**src/rtl/reg_read_stage_if.sv**
```systemverilog
// Issue, PRF read, bypass, flush and execute-side signals of one register-read lane.
// The master modport is the environment around the stage; the slave modport is the stage itself.
interface reg_read_stage_if #(
    parameter int unsigned NUM_FUS   = 4,
    parameter int unsigned NUM_PREGS = 64,
    parameter int unsigned PREG_W    = $clog2(NUM_PREGS),
    parameter int unsigned TAG_W     = 6,
    parameter int unsigned CTRL_W    = 16
);
    logic                      iss_valid;
    logic                      iss_ready;
    logic [PREG_W-1:0]         iss_src1_reg;
    logic [PREG_W-1:0]         iss_src2_reg;
    logic                      iss_src1_used;
    logic                      iss_src2_used;
    logic [PREG_W-1:0]         iss_dst_reg;
    logic [TAG_W-1:0]          iss_tag;
    logic [CTRL_W-1:0]         iss_ctrl;

    logic [PREG_W-1:0]         prf_src1_reg;
    logic [PREG_W-1:0]         prf_src2_reg;
    logic [31:0]               prf_src1_val;
    logic [31:0]               prf_src2_val;

    logic [NUM_FUS-1:0]        bp_valid;
    logic [NUM_FUS*PREG_W-1:0] bp_dst_reg;
    logic [NUM_FUS*32-1:0]     bp_val;

    logic                      flush;

    logic                      ex_valid;
    logic                      ex_ready;
    logic [31:0]               ex_src1_val;
    logic [31:0]               ex_src2_val;
    logic [PREG_W-1:0]         ex_dst_reg;
    logic [TAG_W-1:0]          ex_tag;
    logic [CTRL_W-1:0]         ex_ctrl;

    modport master (
        output iss_valid, iss_src1_reg, iss_src2_reg, iss_src1_used, iss_src2_used,
               iss_dst_reg, iss_tag, iss_ctrl,
        input  iss_ready,
        input  prf_src1_reg, prf_src2_reg,
        output prf_src1_val, prf_src2_val,
        output bp_valid, bp_dst_reg, bp_val,
        output flush,
        input  ex_valid, ex_src1_val, ex_src2_val, ex_dst_reg, ex_tag, ex_ctrl,
        output ex_ready
    );

    modport slave (
        input  iss_valid, iss_src1_reg, iss_src2_reg, iss_src1_used, iss_src2_used,
               iss_dst_reg, iss_tag, iss_ctrl,
        output iss_ready,
        output prf_src1_reg, prf_src2_reg,
        input  prf_src1_val, prf_src2_val,
        input  bp_valid, bp_dst_reg, bp_val,
        input  flush,
        output ex_valid, ex_src1_val, ex_src2_val, ex_dst_reg, ex_tag, ex_ctrl,
        input  ex_ready
    );
endinterface

```
**src/rtl/reg_read_stage.sv**
```systemverilog
// Register-read stage for one FU lane: PRF read from the RR slot, same-cycle writeback
// bypass, and a registered OUT slot toward execute with valid/ready backpressure and flush.
module reg_read_stage #(
    parameter int unsigned NUM_FUS   = 4,
    parameter int unsigned NUM_PREGS = 64,
    parameter int unsigned TAG_W     = 6,
    parameter int unsigned CTRL_W    = 16
) (
    input  logic              clk,
    input  logic              rst,
    reg_read_stage_if.slave   io
);
    localparam int unsigned PREG_W = $clog2(NUM_PREGS);

    logic              rr_valid;
    logic [PREG_W-1:0] rr_src1_reg;
    logic [PREG_W-1:0] rr_src2_reg;
    logic              rr_src1_used;
    logic              rr_src2_used;
    logic [PREG_W-1:0] rr_dst_reg;
    logic [TAG_W-1:0]  rr_tag;
    logic [CTRL_W-1:0] rr_ctrl;

    logic              ex_valid_q;
    logic [31:0]       ex_src1_q;
    logic [31:0]       ex_src2_q;
    logic [PREG_W-1:0] ex_dst_q;
    logic [TAG_W-1:0]  ex_tag_q;
    logic [CTRL_W-1:0] ex_ctrl_q;

    logic              advance;
    logic              accept;
    logic [31:0]       op1;
    logic [31:0]       op2;

    // Lowest-numbered matching writeback wins; an unused source reads as zero.
    function automatic logic [31:0] select_operand(
        input logic                      used,
        input logic [PREG_W-1:0]         src,
        input logic [31:0]               prf_val,
        input logic [NUM_FUS-1:0]        bpv,
        input logic [NUM_FUS*PREG_W-1:0] bpd,
        input logic [NUM_FUS*32-1:0]     bpval
    );
        logic [31:0] v;
        logic        hit;
        v   = prf_val;
        hit = 1'b0;
        for (int j = 0; j < int'(NUM_FUS); j++) begin
            if (!hit && bpv[j] && (bpd[j*PREG_W +: PREG_W] == src)) begin
                v   = bpval[j*32 +: 32];
                hit = 1'b1;
            end
        end
        if (!used) begin
            v = 32'h0;
        end
        return v;
    endfunction

    always_comb begin
        advance = rr_valid && (!ex_valid_q || io.ex_ready);
        accept  = io.iss_valid && io.iss_ready;
        op1     = select_operand(rr_src1_used, rr_src1_reg, io.prf_src1_val,
                                 io.bp_valid, io.bp_dst_reg, io.bp_val);
        op2     = select_operand(rr_src2_used, rr_src2_reg, io.prf_src2_val,
                                 io.bp_valid, io.bp_dst_reg, io.bp_val);
    end

    assign io.iss_ready    = !io.flush && (!rr_valid || advance);
    assign io.prf_src1_reg = rr_src1_reg;
    assign io.prf_src2_reg = rr_src2_reg;

    assign io.ex_valid     = ex_valid_q;
    assign io.ex_src1_val  = ex_src1_q;
    assign io.ex_src2_val  = ex_src2_q;
    assign io.ex_dst_reg   = ex_dst_q;
    assign io.ex_tag       = ex_tag_q;
    assign io.ex_ctrl      = ex_ctrl_q;

    // RR slot: refills on accept, empties when its uop moves to OUT; flush drops it.
    always_ff @(posedge clk) begin
        if (rst) begin
            rr_valid     <= 1'b0;
            rr_src1_reg  <= '0;
            rr_src2_reg  <= '0;
            rr_src1_used <= 1'b0;
            rr_src2_used <= 1'b0;
            rr_dst_reg   <= '0;
            rr_tag       <= '0;
            rr_ctrl      <= '0;
        end else if (io.flush) begin
            rr_valid <= 1'b0;
        end else if (accept) begin
            rr_valid     <= 1'b1;
            rr_src1_reg  <= io.iss_src1_reg;
            rr_src2_reg  <= io.iss_src2_reg;
            rr_src1_used <= io.iss_src1_used;
            rr_src2_used <= io.iss_src2_used;
            rr_dst_reg   <= io.iss_dst_reg;
            rr_tag       <= io.iss_tag;
            rr_ctrl      <= io.iss_ctrl;
        end else if (advance) begin
            rr_valid <= 1'b0;
        end
    end

    // OUT slot: operands are captured once on advance and held until execute takes them.
    always_ff @(posedge clk) begin
        if (rst) begin
            ex_valid_q <= 1'b0;
            ex_src1_q  <= '0;
            ex_src2_q  <= '0;
            ex_dst_q   <= '0;
            ex_tag_q   <= '0;
            ex_ctrl_q  <= '0;
        end else if (io.flush) begin
            ex_valid_q <= 1'b0;
        end else if (advance) begin
            ex_valid_q <= 1'b1;
            ex_src1_q  <= op1;
            ex_src2_q  <= op2;
            ex_dst_q   <= rr_dst_reg;
            ex_tag_q   <= rr_tag;
            ex_ctrl_q  <= rr_ctrl;
        end else if (io.ex_ready) begin
            ex_valid_q <= 1'b0;
        end
    end
endmodule

```
**src/flat_wrapper.sv**
```systemverilog
// flat-port wrapper written by rule: the top's interface ports become plain ports
module reg_read_stage_flat 
#(
    parameter int unsigned NUM_FUS   = 4,
    parameter int unsigned NUM_PREGS = 64,
    parameter int unsigned TAG_W     = 6,
    parameter int unsigned CTRL_W    = 16
)
  (clk, rst, io_iss_valid, io_iss_src1_reg, io_iss_src2_reg, io_iss_src1_used, io_iss_src2_used, io_iss_dst_reg, io_iss_tag, io_iss_ctrl, io_iss_ready, io_prf_src1_reg, io_prf_src2_reg, io_prf_src1_val, io_prf_src2_val, io_bp_valid, io_bp_dst_reg, io_bp_val, io_flush, io_ex_valid, io_ex_src1_val, io_ex_src2_val, io_ex_dst_reg, io_ex_tag, io_ex_ctrl, io_ex_ready);
  reg_read_stage_if #(.NUM_FUS(NUM_FUS), .NUM_PREGS(NUM_PREGS), .TAG_W(TAG_W), .CTRL_W(CTRL_W)) io_i ();
  input  logic clk;
  input  logic rst;
  input wire logic [$bits(io_i.iss_valid)-1:0] io_iss_valid;
  input wire logic [$bits(io_i.iss_src1_reg)-1:0] io_iss_src1_reg;
  input wire logic [$bits(io_i.iss_src2_reg)-1:0] io_iss_src2_reg;
  input wire logic [$bits(io_i.iss_src1_used)-1:0] io_iss_src1_used;
  input wire logic [$bits(io_i.iss_src2_used)-1:0] io_iss_src2_used;
  input wire logic [$bits(io_i.iss_dst_reg)-1:0] io_iss_dst_reg;
  input wire logic [$bits(io_i.iss_tag)-1:0] io_iss_tag;
  input wire logic [$bits(io_i.iss_ctrl)-1:0] io_iss_ctrl;
  output wire logic [$bits(io_i.iss_ready)-1:0] io_iss_ready;
  output wire logic [$bits(io_i.prf_src1_reg)-1:0] io_prf_src1_reg;
  output wire logic [$bits(io_i.prf_src2_reg)-1:0] io_prf_src2_reg;
  input wire logic [$bits(io_i.prf_src1_val)-1:0] io_prf_src1_val;
  input wire logic [$bits(io_i.prf_src2_val)-1:0] io_prf_src2_val;
  input wire logic [$bits(io_i.bp_valid)-1:0] io_bp_valid;
  input wire logic [$bits(io_i.bp_dst_reg)-1:0] io_bp_dst_reg;
  input wire logic [$bits(io_i.bp_val)-1:0] io_bp_val;
  input wire logic [$bits(io_i.flush)-1:0] io_flush;
  output wire logic [$bits(io_i.ex_valid)-1:0] io_ex_valid;
  output wire logic [$bits(io_i.ex_src1_val)-1:0] io_ex_src1_val;
  output wire logic [$bits(io_i.ex_src2_val)-1:0] io_ex_src2_val;
  output wire logic [$bits(io_i.ex_dst_reg)-1:0] io_ex_dst_reg;
  output wire logic [$bits(io_i.ex_tag)-1:0] io_ex_tag;
  output wire logic [$bits(io_i.ex_ctrl)-1:0] io_ex_ctrl;
  input wire logic [$bits(io_i.ex_ready)-1:0] io_ex_ready;
  assign io_i.iss_valid = io_iss_valid;
  assign io_i.iss_src1_reg = io_iss_src1_reg;
  assign io_i.iss_src2_reg = io_iss_src2_reg;
  assign io_i.iss_src1_used = io_iss_src1_used;
  assign io_i.iss_src2_used = io_iss_src2_used;
  assign io_i.iss_dst_reg = io_iss_dst_reg;
  assign io_i.iss_tag = io_iss_tag;
  assign io_i.iss_ctrl = io_iss_ctrl;
  assign io_iss_ready = io_i.iss_ready;
  assign io_prf_src1_reg = io_i.prf_src1_reg;
  assign io_prf_src2_reg = io_i.prf_src2_reg;
  assign io_i.prf_src1_val = io_prf_src1_val;
  assign io_i.prf_src2_val = io_prf_src2_val;
  assign io_i.bp_valid = io_bp_valid;
  assign io_i.bp_dst_reg = io_bp_dst_reg;
  assign io_i.bp_val = io_bp_val;
  assign io_i.flush = io_flush;
  assign io_ex_valid = io_i.ex_valid;
  assign io_ex_src1_val = io_i.ex_src1_val;
  assign io_ex_src2_val = io_i.ex_src2_val;
  assign io_ex_dst_reg = io_i.ex_dst_reg;
  assign io_ex_tag = io_i.ex_tag;
  assign io_ex_ctrl = io_i.ex_ctrl;
  assign io_i.ex_ready = io_ex_ready;
  reg_read_stage #(.NUM_FUS(NUM_FUS), .NUM_PREGS(NUM_PREGS), .TAG_W(TAG_W), .CTRL_W(CTRL_W)) u_core (.clk(clk), .rst(rst), .io(io_i));
endmodule
```
**config.mk**
```make
export PLATFORM = ihp-sg13g2
export DESIGN_NAME = reg_read_stage_flat
export DESIGN_NICKNAME = d
export VERILOG_FILES = /design/src/rtl/reg_read_stage_if.sv /design/src/rtl/reg_read_stage.sv /design/src/flat_wrapper.sv
export SDC_FILE = /design/constraint.sdc
export NUM_CORES = 1
export LEC_CHECK = 0
export BUFFER_PORTS_ARGS = -buffer_cell sg13g2_buf_4
export CORE_MARGIN = 22
export CORE_UTILIZATION = 35
export CTS_BUF_LIST = sg13g2_buf_8
export DETAILED_ROUTE_END_ITERATION = 10
export HOLD_SLACK_MARGIN = 0.15
export PLACE_DENSITY = 0.62
export REMOVE_ABC_BUFFERS = 1
export SETUP_SLACK_MARGIN = 0.4
export SLEW_MARGIN = 5
export SYNTH_ARGS = -nofsm -noshare
export SYNTH_HDL_FRONTEND = slang
export SYNTH_SLANG_ARGS = --single-unit
```
**constraint.sdc**
```tcl
create_clock -name clk -period 4.2 [get_ports clk]
set_input_delay 0.21 -clock clk [delete_from_list [all_inputs] [get_ports clk]]
set_output_delay 0.21 -clock clk [all_outputs]
set_load 0.01 [all_outputs]
```
==> flow_metrics.env, run 1 <==
export IMPL_status="complete, but fails checks"
export IMPL_violations="fanout limit"
export IMPL_ys_warn_count=1
export IMPL_nFillCells=2681
export IMPL_clkSlewWorstSetupHoldPaths_ns=0.03
export IMPL_antenna_cells=0
export IMPL_clock_skew_ns=0.00764
export IMPL_synth_yosys_seq_area_share=0.405
export IMPL_grt_pass1_vias=10800
export IMPL_mostFrequentLayoutCells="buf_4, nand2_1, dfrbpq_1, tiehi, buf_1"
export IMPL_tns_ns=0
export IMPL_timing_final_crit_share=0.578
export IMPL_final_common_cell="buf_4"
export IMPL_tap_cells=0
export IMPL_vias=10200
export IMPL_syn_avg_cell_area_um2=14.7
export IMPL_gp_congestion=0.650
export IMPL_postRouteAntennaNets=0
export IMPL_switchingPower_w=0.000657
export IMPL_p_int_w=0.00286
export IMPL_finalHoldViolCount=0
export IMPL_grt_start_max_net_pins=17
export IMPL_ys_seq_elements=136
export IMPL_grt_usage=0.110
export IMPL_cts_setup_buffers=0
export IMPL_rows=57
export IMPL_grt_first_pass_wirelength_mm=83.6
export IMPL_ctsHtreeMaxLevel=5
export IMPL_holdWs_ns=0.173
export IMPL_p_leak_nw=1550
export IMPL_cts_made_buffers=49
export IMPL_tightestPinTransition_ns=0.623
export IMPL_cp_arrival_ns=2.61
export IMPL_start_util=0.352
export IMPL_nets=2014
export IMPL_slew_headroom=0.752
export IMPL_rsz0062_at_grt="false"
export IMPL_setup_viol=0
export IMPL_seq_power_share=0.510
export IMPL_hold_class="primary input to flip-flop"
export IMPL_drv_cap=0
export IMPL_wl_per_cell_um=33.1
export IMPL_ioPinCount=373
export IMPL_pwr_density_cell_nw_per_um2=142
export IMPL_antenna_found_initial=0
export IMPL_core_area_um2=46600
export IMPL_area_growth_pct=50.8
export IMPL_switching_share=0.187
export IMPL_required_ns=4.38
export IMPL_tritoncts="done"
export IMPL_holdPathStages=3
export IMPL_pwr_share_clk=0.380
export IMPL_reg2reg_depth=8
export IMPL_ir_worst_vdd_mv=2.72
export IMPL_cp_max_fo=8
export IMPL_clk_latency_ns=0.30
export IMPL_cp_start_kind="flip-flop"
export IMPL_drive_gt1_frac=0.252
export IMPL_netlist_instances=1117
export IMPL_post_route_util=0.531
export IMPL_pwr_share_comb=0.110
export IMPL_dp_hpwl_mm=48.4
export IMPL_die_h_um=261
export IMPL_end_kind="flip-flop"
export IMPL_die_width_um=261
export IMPL_fanout_violations=1
export IMPL_drt_initial_drc_count=545
export IMPL_io_buffers=372
export IMPL_first_pass_iters=4
export IMPL_critPathKind="flip-flop to flip-flop"
export IMPL_ys_types=33
export IMPL_via_per_inst=5.83
export IMPL_dieArea_um2=68000
export IMPL_fmax_mhz=412
export IMPL_routed_wl_mm=58.0
export IMPL_synthesis_area_um2=16400
export IMPL_cts_max_path_buffers=3
export IMPL_drc=0
export IMPL_cts_sinks=136
export IMPL_period_minus_slack_ns=2.43
export IMPL_overflow=0
export IMPL_slew_viol_final=0
export IMPL_cts_root_buf="buf_8"
[metrics by stage]
| step | setup WS [ns] | instance area [µm²] | cells | total power, W |
|---|---|---|---|---|
| floorplan | 1.45 | 16300 | 1138 | 0.00193 |
| global placement | 1.95 | 22600 | 1638 | 0.00215 |
| detailed placement | 1.88 | 22600 | 1638 | 0.00216 |
| CTS | 1.81 | 24800 | 1753 | 0.00353 |
| global route | 1.63 | 24800 | 1753 | 0.00363 |
| finish | 1.77 | 24800 | 1753 | 0.00352 |
[Yosys cell counts]
cell             n  share of area
and4_1           5         0.0044
nand3_1         21          0.012
nor3_1          37          0.020
tiehi            1        0.00044
xnor2_1         23          0.020
o21ai_1         90          0.050
nor4_2           3         0.0040
xor2_1          25          0.022
nor2b_1          3         0.0017
a22oi_1         43          0.028
buf_8            9          0.013
nor3_2           1        0.00099
inv_1           51          0.017
a21o_1          85          0.066
buf_4            9         0.0080
nor2_1          38          0.017
dlygate4sd2_1    6         0.0053
mux2_1          17          0.019
mux2_2          15          0.018
dfrbpq_1       136           0.41
and2_1          61          0.034
nand2b_1        22          0.012
a221oi_1        39          0.034
or4_1            2         0.0018
nand3b_1        11         0.0085
buf_2           18         0.0099
or4_2            1        0.00099
buf_1           72          0.032
and3_1           1        0.00077
nor4_1           2         0.0013
a21oi_1        109          0.060
nand4_1          6         0.0040
nand2_1        155          0.068
[critical path, stage by stage, from the launching register on]
cell and delay (ns):
dfrbpq_1 0.29, xnor2_1 0.14, nand4_1 0.19, or4_1 0.25, a221oi_1 0.44, buf_1 0.32
a221oi_1 0.13, a221oi_1 0.14, dlygate4sd3_1 0.40
[cells by family (layout without fill, tap and decap cells)]
family | after synthesis | count (layout) | share of synthesized area
multiplexers | 32 | 32 | 0.0370
other | 1 | 136 | 0.000442
flip-flops | 136 | 136 | 0.405
AND/OR/NAND/NOR | 369 | 369 | 0.191
buffers and inverters | 165 | 666 | 0.0848
AO/OA/AOI/OAI | 366 | 366 | 0.238
XOR/XNOR | 48 | 48 | 0.0424
[worst paths after layout]
kind / from / to / slack [ns]
max: u_core.io.prf_src1_reg[0] / u_core.io.ex_src1_val[23] / 1.77
min: io_bp_val[39] / u_core.io.ex_src1_val[7] / 0.17
max reg2reg: u_core.io.prf_src1_reg[0] / u_core.io.ex_src1_val[23] / 1.77
min reg2reg: u_core.rr_ctrl[11] / u_core.io.ex_ctrl[11] / 0.29
[power groups by stage]
stage	Combinational (W)	Clock [W]	Sequential, W
after floorplan	0.000123	0	0.00181
after global placement	0.000344	0	0.00181
after detailed placement	0.000346	0	0.00181
after CTS	0.000380	0.00135	0.00179
after global routing	0.000415	0.00142	0.00180
final	0.000385	0.00134	0.00180
[layer usage]
metal	wire (µm)	global-route usage	up-vias
Metal1	-	-	5117
Metal2	28100	0.254	4833
Metal3	28000	0.190	278
Metal4	1960	0.00357	0
Metal5	0	0	-
[timing repair]
item	CTS	global route
hold buffers	58	0
resized for setup	0	0
endpoints found under the hold margin	55	0
[final cells by class]
| type | instances | area, µm² | area share |
|---|---|---|---|
| inverter | 51 | 278 | 0.0112 |
| clock buffer | 49 | 1160 | 0.0467 |
| clock inverter | 8 | 43.5 | 0.00176 |
| timing repair buffer | 558 | 7280 | 0.294 |
| multi-input combinational | 815 | 8370 | 0.338 |
| sequential | 136 | 6660 | 0.269 |
| tie | 136 | 987 | 0.0398 |
Note: power is estimated with default switching activity, not from simulation.
==> inputs of run 2 (changes only) <==
Settings changed: PLACE_DENSITY 0.62 to 0.64.
Clock period 4.2 ns to 2.2 ns, I/O delays scaled along.
==> run 2 against run 1 <==
  * The run still ends with fanout limit unresolved
  * Cell count up 6.8%
  * Die area unchanged
  * Wire length up 5.1%
  * Critical endpoint is now u_core.rr_ctrl[11]
  * Largest cell class is now buffers
  * Largest power group unchanged
==> flow_metrics.env, run 2 (synthesis gave the netlist of run 1 again) <==
export IMPL_power_w=0.00683
export IMPL_vias=10700
export IMPL_slew_viol_final=0
export IMPL_ir_worst_vdd_mv=12.9
export IMPL_worstHoldStart="io_prf_src1_val[5]"
export IMPL_cts_root_buf="buf_8"
export IMPL_tritoncts="done"
export IMPL_nFillCells=2505
export IMPL_dpl_instance_area_um2=22800
export IMPL_cp_start_kind="primary input"
export IMPL_grt_util_metal2=0.267
export IMPL_required_ns=2.38
export IMPL_first_pass_iters=5
export IMPL_dp_hpwl_mm=49.8
export IMPL_critPathLaunch="io_ex_ready"
export IMPL_postRouteAntennaNets=0
export IMPL_antenna_found_initial=0
export IMPL_cts_made_buffers=49
export IMPL_grt_start_max_net_pins=17
export IMPL_violations="fanout limit"
export IMPL_grt_usage=0.116
export IMPL_clkSlewWorstSetupHoldPaths_ns=0.03
export IMPL_reg2reg_depth=7
export IMPL_drt_initial_drc_count=691
export IMPL_fmax_mhz=580
export IMPL_r2r_end="u_core.rr_ctrl[11]"
export IMPL_fin_cells=1873
export IMPL_slew_headroom=0.858
export IMPL_wl_per_cell_um=32.6
export IMPL_rows=57
export IMPL_seq_power_share=0.502
export IMPL_dp_cells=1656
export IMPL_hold_class="primary input to flip-flop"
export IMPL_wl_metal2_mm=29.6
export IMPL_pwr_density_cell_nw_per_um2=257
export IMPL_p_leak_nw=1490
export IMPL_ioPinCount=373
export IMPL_nets=2134
export IMPL_io_buffers=372
export IMPL_grt_use_metal3=0.198
export IMPL_die_h_um=261
export IMPL_final_common_cell="buf_4"
export IMPL_start_util=0.352
export IMPL_holdPathStages=4
export IMPL_grt_pass1_vias=11200
export IMPL_tap_cells=0
export IMPL_area_growth_pct=61.6
export IMPL_core_area_um2=46600
export IMPL_timing_final_crit_share=0.783
export IMPL_cp_arrival_ns=1.91
export IMPL_cts_sinks=136
export IMPL_ctsHtreeMaxLevel=5
export IMPL_routed_wl_mm=61.0
export IMPL_cts_max_path_buffers=3
export IMPL_fanout_violations=1
export IMPL_switchingPower_w=0.00128
export IMPL_pwr_share_comb=0.127
export IMPL_mostFrequentLayoutCells="buf_4, nand2_1, dlygate4sd3_1, tiehi, buf_1"
export IMPL_die_width_um=261
export IMPL_overflow=0
export IMPL_rsz0062_at_grt="false"
export IMPL_busiest_layer="Metal2"
export IMPL_p_int_w=0.00555
export IMPL_via_per_inst=5.74
export IMPL_clock_skew_ns=0.0102
export IMPL_rr_startpoint="u_core.io.ex_valid"
export IMPL_wl_metal3_mm=29.0
export IMPL_gp_congestion=0.657
export IMPL_antenna_cells=0
export IMPL_end_kind="flip-flop"
export IMPL_drive_gt1_frac=0.264
export IMPL_drv_cap=0
export IMPL_tightestPinTransition_ns=0.356
export IMPL_post_route_util=0.569
export IMPL_grt_use_metal4=0.00504
export IMPL_dieArea_um2=68000
export IMPL_grt_first_pass_wirelength_mm=88.0
export IMPL_tns_ns=0
export IMPL_cp_max_fo=8
export IMPL_drc=0
export IMPL_finalHoldViolCount=0
export IMPL_setup_viol=0
export IMPL_critPathKind="primary input to flip-flop"
export IMPL_metal4_wirelength_mm=2.37
export IMPL_period_minus_slack_ns=1.72
export IMPL_clk_latency_ns=0.30
export IMPL_final_cell_area_um2=26600
export IMPL_pwr_share_clk=0.372
export IMPL_hold_path_endpoint="u_core.io.ex_src1_val[5]"
export IMPL_switching_share=0.188
export IMPL_status="complete, but fails checks"
export IMPL_reg2reg_slack_ns=0.49
run 2: cell count changes in the layout (fill, tap and decap cells not counted), moves of 6 or more:
| cell | previous run | this run |
|---|---|---|
| buf_1 | 127 | 135 |
| dfrbpq_2 | 0 | 10 |
| buf_4 | 372 | 378 |
| dlygate4sd3_1 | 58 | 136 |
| buf_2 | 1 | 26 |
| dfrbpq_1 | 136 | 126 |
run 2: what timing repair did:
item / CTS / global route
setup endpoints to repair: 26 / 62
hold endpoints to repair: 108 / 1
hold buffers: 135 / 1
pin swaps: 0 / 10
setup buffers: 0 / 24
gates cloned: 0 / 0
gates resized for setup: 10 / 27
run 2: critical path, stage by stage:
cell and delay [ns]:
dlygate4sd3_1 0.36, buf_4 0.10, nor2b_2 0.05, a21oi_1 0.18
and2_2 0.21, nand2_1 0.07, dlygate4sd3_1 0.38, a21oi_1 0.07
dlygate4sd3_1 0.39
run 2: per-layer routing:
metal / vias up / share of wire
Metal1: 5353 / -
Metal2: 5070 / 0.49
Metal5: - / 0.00036
Metal4: 6 / 0.039
Metal3: 319 / 0.48
run 2: power groups by stage:
stage / clock (W) / combinational [W] / sequential (W)
6_report: 0.00254 / 0.000867 / 0.00343
4_1_cts: 0.00256 / 0.000833 / 0.00342
3_3_place_gp: 0 / 0.000668 / 0.00345
2_1_floorplan: 0 / 0.000234 / 0.00345
3_5_place_dp: 0 / 0.000670 / 0.00345
5_1_grt: 0.00268 / 0.000925 / 0.00343
run 2: layout make-up:
class | instances | area (µm²) | share of cell area
multi-input cells | 815 | 8410 | 0.317
tie cells | 136 | 987 | 0.0372
flip-flops and latches | 136 | 6680 | 0.252
clock buffers | 49 | 1160 | 0.0435
inverters | 51 | 278 | 0.0105
clock inverters | 8 | 43.5 | 0.00164
repair buffers | 678 | 8990 | 0.339
run 2: worst max path at each step:
stage	end	slack [ns]	depth (start not counted)
after floorplan	u_core.io.ex_src2_val[11]	-0.55	6
after global placement	u_core.io.ex_src1_val[7]	0.33	7
after detailed placement	u_core.io.ex_src1_val[7]	0.28	8
after CTS	u_core.io.ex_src2_val[24]	0.40	9
after global routing	u_core.io.ex_src1_val[5]	0.39	8
final	u_core.rr_ctrl[11]	0.48	9
run 2: through the flow:
step           setup WS, ns  hold WS (ns)
4_1_cts               0.402         0.150
3_5_place_dp          0.285         0.261
5_1_grt               0.390         0.155
2_1_floorplan        -0.554         0.163
6_report              0.477         0.162
3_3_place_gp          0.327         0.258
==> inputs of run 3 (changes only) <==
Clock period 2.2 ns to 1.43 ns, I/O delays scaled along.
==> run 3 against run 2 <==
  * The flow finishes with violations (fanout limit, setup timing)
  * Highest routed layer unchanged
  * Combinational power rose by 100%
  * Via count rose by 7.5%
  * Critical endpoint is now u_core.io.ex_src1_val[0]
  * Cell count rose by 7.1%
==> flow_metrics.env, run 3 (synthesis gave the netlist of run 1 again) <==
export IMPL_die_width_um=261
export IMPL_antenna_cells=0
export IMPL_seq_power_share=0.482
export IMPL_holdWs_ns=0.162
export IMPL_first_pass_iters=5
export IMPL_hold_class="primary input to flip-flop"
export IMPL_critical_path_cell_chain="buf_8 > xnor2_1 > nand4_1 > buf_1 > nor4_2 > a221oi_1 > buf_2 > buf_8 > buf_8 > a221oi_1 > a21o_1"
export IMPL_drive_gt1_frac=0.374
export IMPL_via_per_inst=5.76
export IMPL_dieArea_um2=68000
export IMPL_start_util=0.352
export IMPL_core_area_um2=46600
export IMPL_tritoncts="done"
export IMPL_grt_pass1_vias=11700
export IMPL_cp_start_kind="flip-flop"
export IMPL_antenna_found_initial=0
export IMPL_power_w=0.0109
export IMPL_tightestPinTransition_ns=0.227
export IMPL_drc=0
export IMPL_cp_max_fo=6
export IMPL_io_buffers=372
export IMPL_cts_root_buf="buf_8"
export IMPL_fanout_violations=1
export IMPL_seq_area_um2=6680
export IMPL_metal4_wirelength_mm=3.44
export IMPL_fmax_mhz=630
export IMPL_vias=11600
export IMPL_pwr_share_clk=0.358
export IMPL_cpLargestDelayFamily="buffers and inverters"
export IMPL_cpPeakStageDelay_ns=0.20
export IMPL_rsz0062_at_grt="true"
export IMPL_overflow=0
export IMPL_cts_sinks=136
export IMPL_p_int_w=0.00883
export IMPL_required_ns=1.61
export IMPL_grt_usage=0.127
export IMPL_slew_headroom=0.909
export IMPL_gp_congestion=0.655
export IMPL_timing_final_crit_share=1.11
export IMPL_post_route_util=0.661
export IMPL_clkSlewWorstSetupHoldPaths_ns=0.03
export IMPL_tns_ns=-4.12
export IMPL_grt_start_max_net_pins=17
export IMPL_wl_metal3_mm=30.5
export IMPL_finalHoldViolCount=0
export IMPL_die_h_um=261
export IMPL_routed_wl_mm=67.6
export IMPL_wl_per_cell_um=33.7
export IMPL_clk_latency_ns=0.31
export IMPL_ioPinCount=373
export IMPL_end_kind="flip-flop"
export IMPL_clock_skew_ns=0.0104
export IMPL_cts_max_path_buffers=3
export IMPL_cp_buffers_inverters=5
export IMPL_status="complete, but fails checks"
export IMPL_ir_worst_vdd_mv=11.3
export IMPL_setup_slack_ns=-0.157
export IMPL_multi_input_area_um2=9000
export IMPL_switching_share=0.192
export IMPL_mostFrequentLayoutCells="buf_4, dlygate4sd3_1, tiehi"
export IMPL_tap_cells=0
export IMPL_critPathKind="flip-flop to flip-flop"
export IMPL_rows=57
export IMPL_nFillCells=2160
export IMPL_area_growth_pct=87.7
export IMPL_wl_metal2_mm=33.7
export IMPL_drt_initial_drc_count=824
export IMPL_setup_viol=64
export IMPL_cts_made_buffers=49
export IMPL_ctsHtreeMaxLevel=5
export IMPL_violations="fanout limit, setup timing"
export IMPL_switchingPower_w=0.00210
export IMPL_pwr_share_comb=0.160
export IMPL_p_leak_nw=1350
export IMPL_dp_hpwl_mm=50.4
export IMPL_drv_cap=0
export IMPL_crit_top_cell="buf_8"
export IMPL_nets=2267
export IMPL_postRouteAntennaNets=0
export IMPL_route_top_layer_used="Metal5"
export IMPL_final_common_cell="buf_4"
export IMPL_cp_arrival_ns=1.77
export IMPL_slowest_stage="dfrbpq_2"
export IMPL_slew_viol_final=0
export IMPL_pwr_density_cell_nw_per_um2=354
export IMPL_period_minus_slack_ns=1.59
export IMPL_grt_first_pass_wirelength_mm=95.8
[run 3: cell types whose count changed in the layout (fill, tap and decap cells not counted), moves of 18 or more]
cell and change:
buf_8 +66, nand2_1 -48, nand2_2 +48, a21oi_1 -36, a21oi_2 +36, buf_16 +33, nor3_1 -30, nor3_2 +30
buf_1 -29, dlygate4sd3_1 +24, buf_2 +20, buf_4 +18
[run 3: power by group through the flow]
stage / clock network (W) / registers [W] / logic, W
4_1_cts: 0.00394 / 0.00526 / 0.00160
3_3_place_gp: 0 / 0.00530 / 0.00113
5_1_grt: 0.00412 / 0.00527 / 0.00184
3_5_place_dp: 0 / 0.00530 / 0.00113
2_1_floorplan: 0 / 0.00531 / 0.000360
6_report: 0.00391 / 0.00527 / 0.00174
[run 3: tightest hold or removal path, delay by kind of cell]
| family | cells | cell delay (ns) |
|---|---|---|
| AO/OA/AOI/OAI | 2 | 0.16 |
| buffers and inverters | 1 | 0.06 |
| multiplexers | 1 | 0.14 |
[run 3: area by class of cell]
type / count / area share
clock buffer: 49 / 0.0375
clock inverter: 8 / 0.00141
inverter: 51 / 0.00900
multi-input combinational: 815 / 0.292
sequential: 136 / 0.217
tie: 136 / 0.0320
timing repair buffer: 811 / 0.411
[run 3: timing repair]
| action | CTS | global route |
|---|---|---|
| endpoints found under the setup margin | 134 | 135 |
| setup buffers | 42 | 21 |
| pin swaps | 152 | 92 |
| hold buffers | 161 | 0 |
| hold endpoints to repair | 109 | 0 |
| resized for setup | 217 | 108 |
[run 3: metal layers]
layer / track usage / vias to the layer above
Metal5: 0 / -
Metal4: 0.00708 / 6
Metal3: 0.205 / 452
Metal2: 0.306 / 5464
Metal1: - / 5630
[run 3: stage by stage]
step | worst slack (ns) | cells | instance area (µm²)
2_1_floorplan | -1.32 | 1138 | 16300
3_3_place_gp | -0.133 | 1725 | 24100
3_5_place_dp | -0.173 | 1725 | 24100
4_1_cts | -0.113 | 1985 | 29900
5_1_grt | -0.235 | 2006 | 30800
6_report | -0.157 | 2006 | 30800
[run 3: final timing paths]
| check | depth (start not counted) | slack [ns] | to | start |
|---|---|---|---|---|
| worst max register to register | 11 | -0.16 | u_core.io.ex_src1_val[0] | u_core.io.prf_src1_reg[0] |
| worst min-delay path | 4 | 0.16 | u_core.io.ex_src1_val[20] | io_prf_src1_val[20] |
| worst max-delay path | 11 | -0.16 | u_core.io.ex_src1_val[0] | u_core.io.prf_src1_reg[0] |
| worst min register to register | 2 | 0.29 | u_core.io.ex_ctrl[9] | u_core.rr_ctrl[9] |
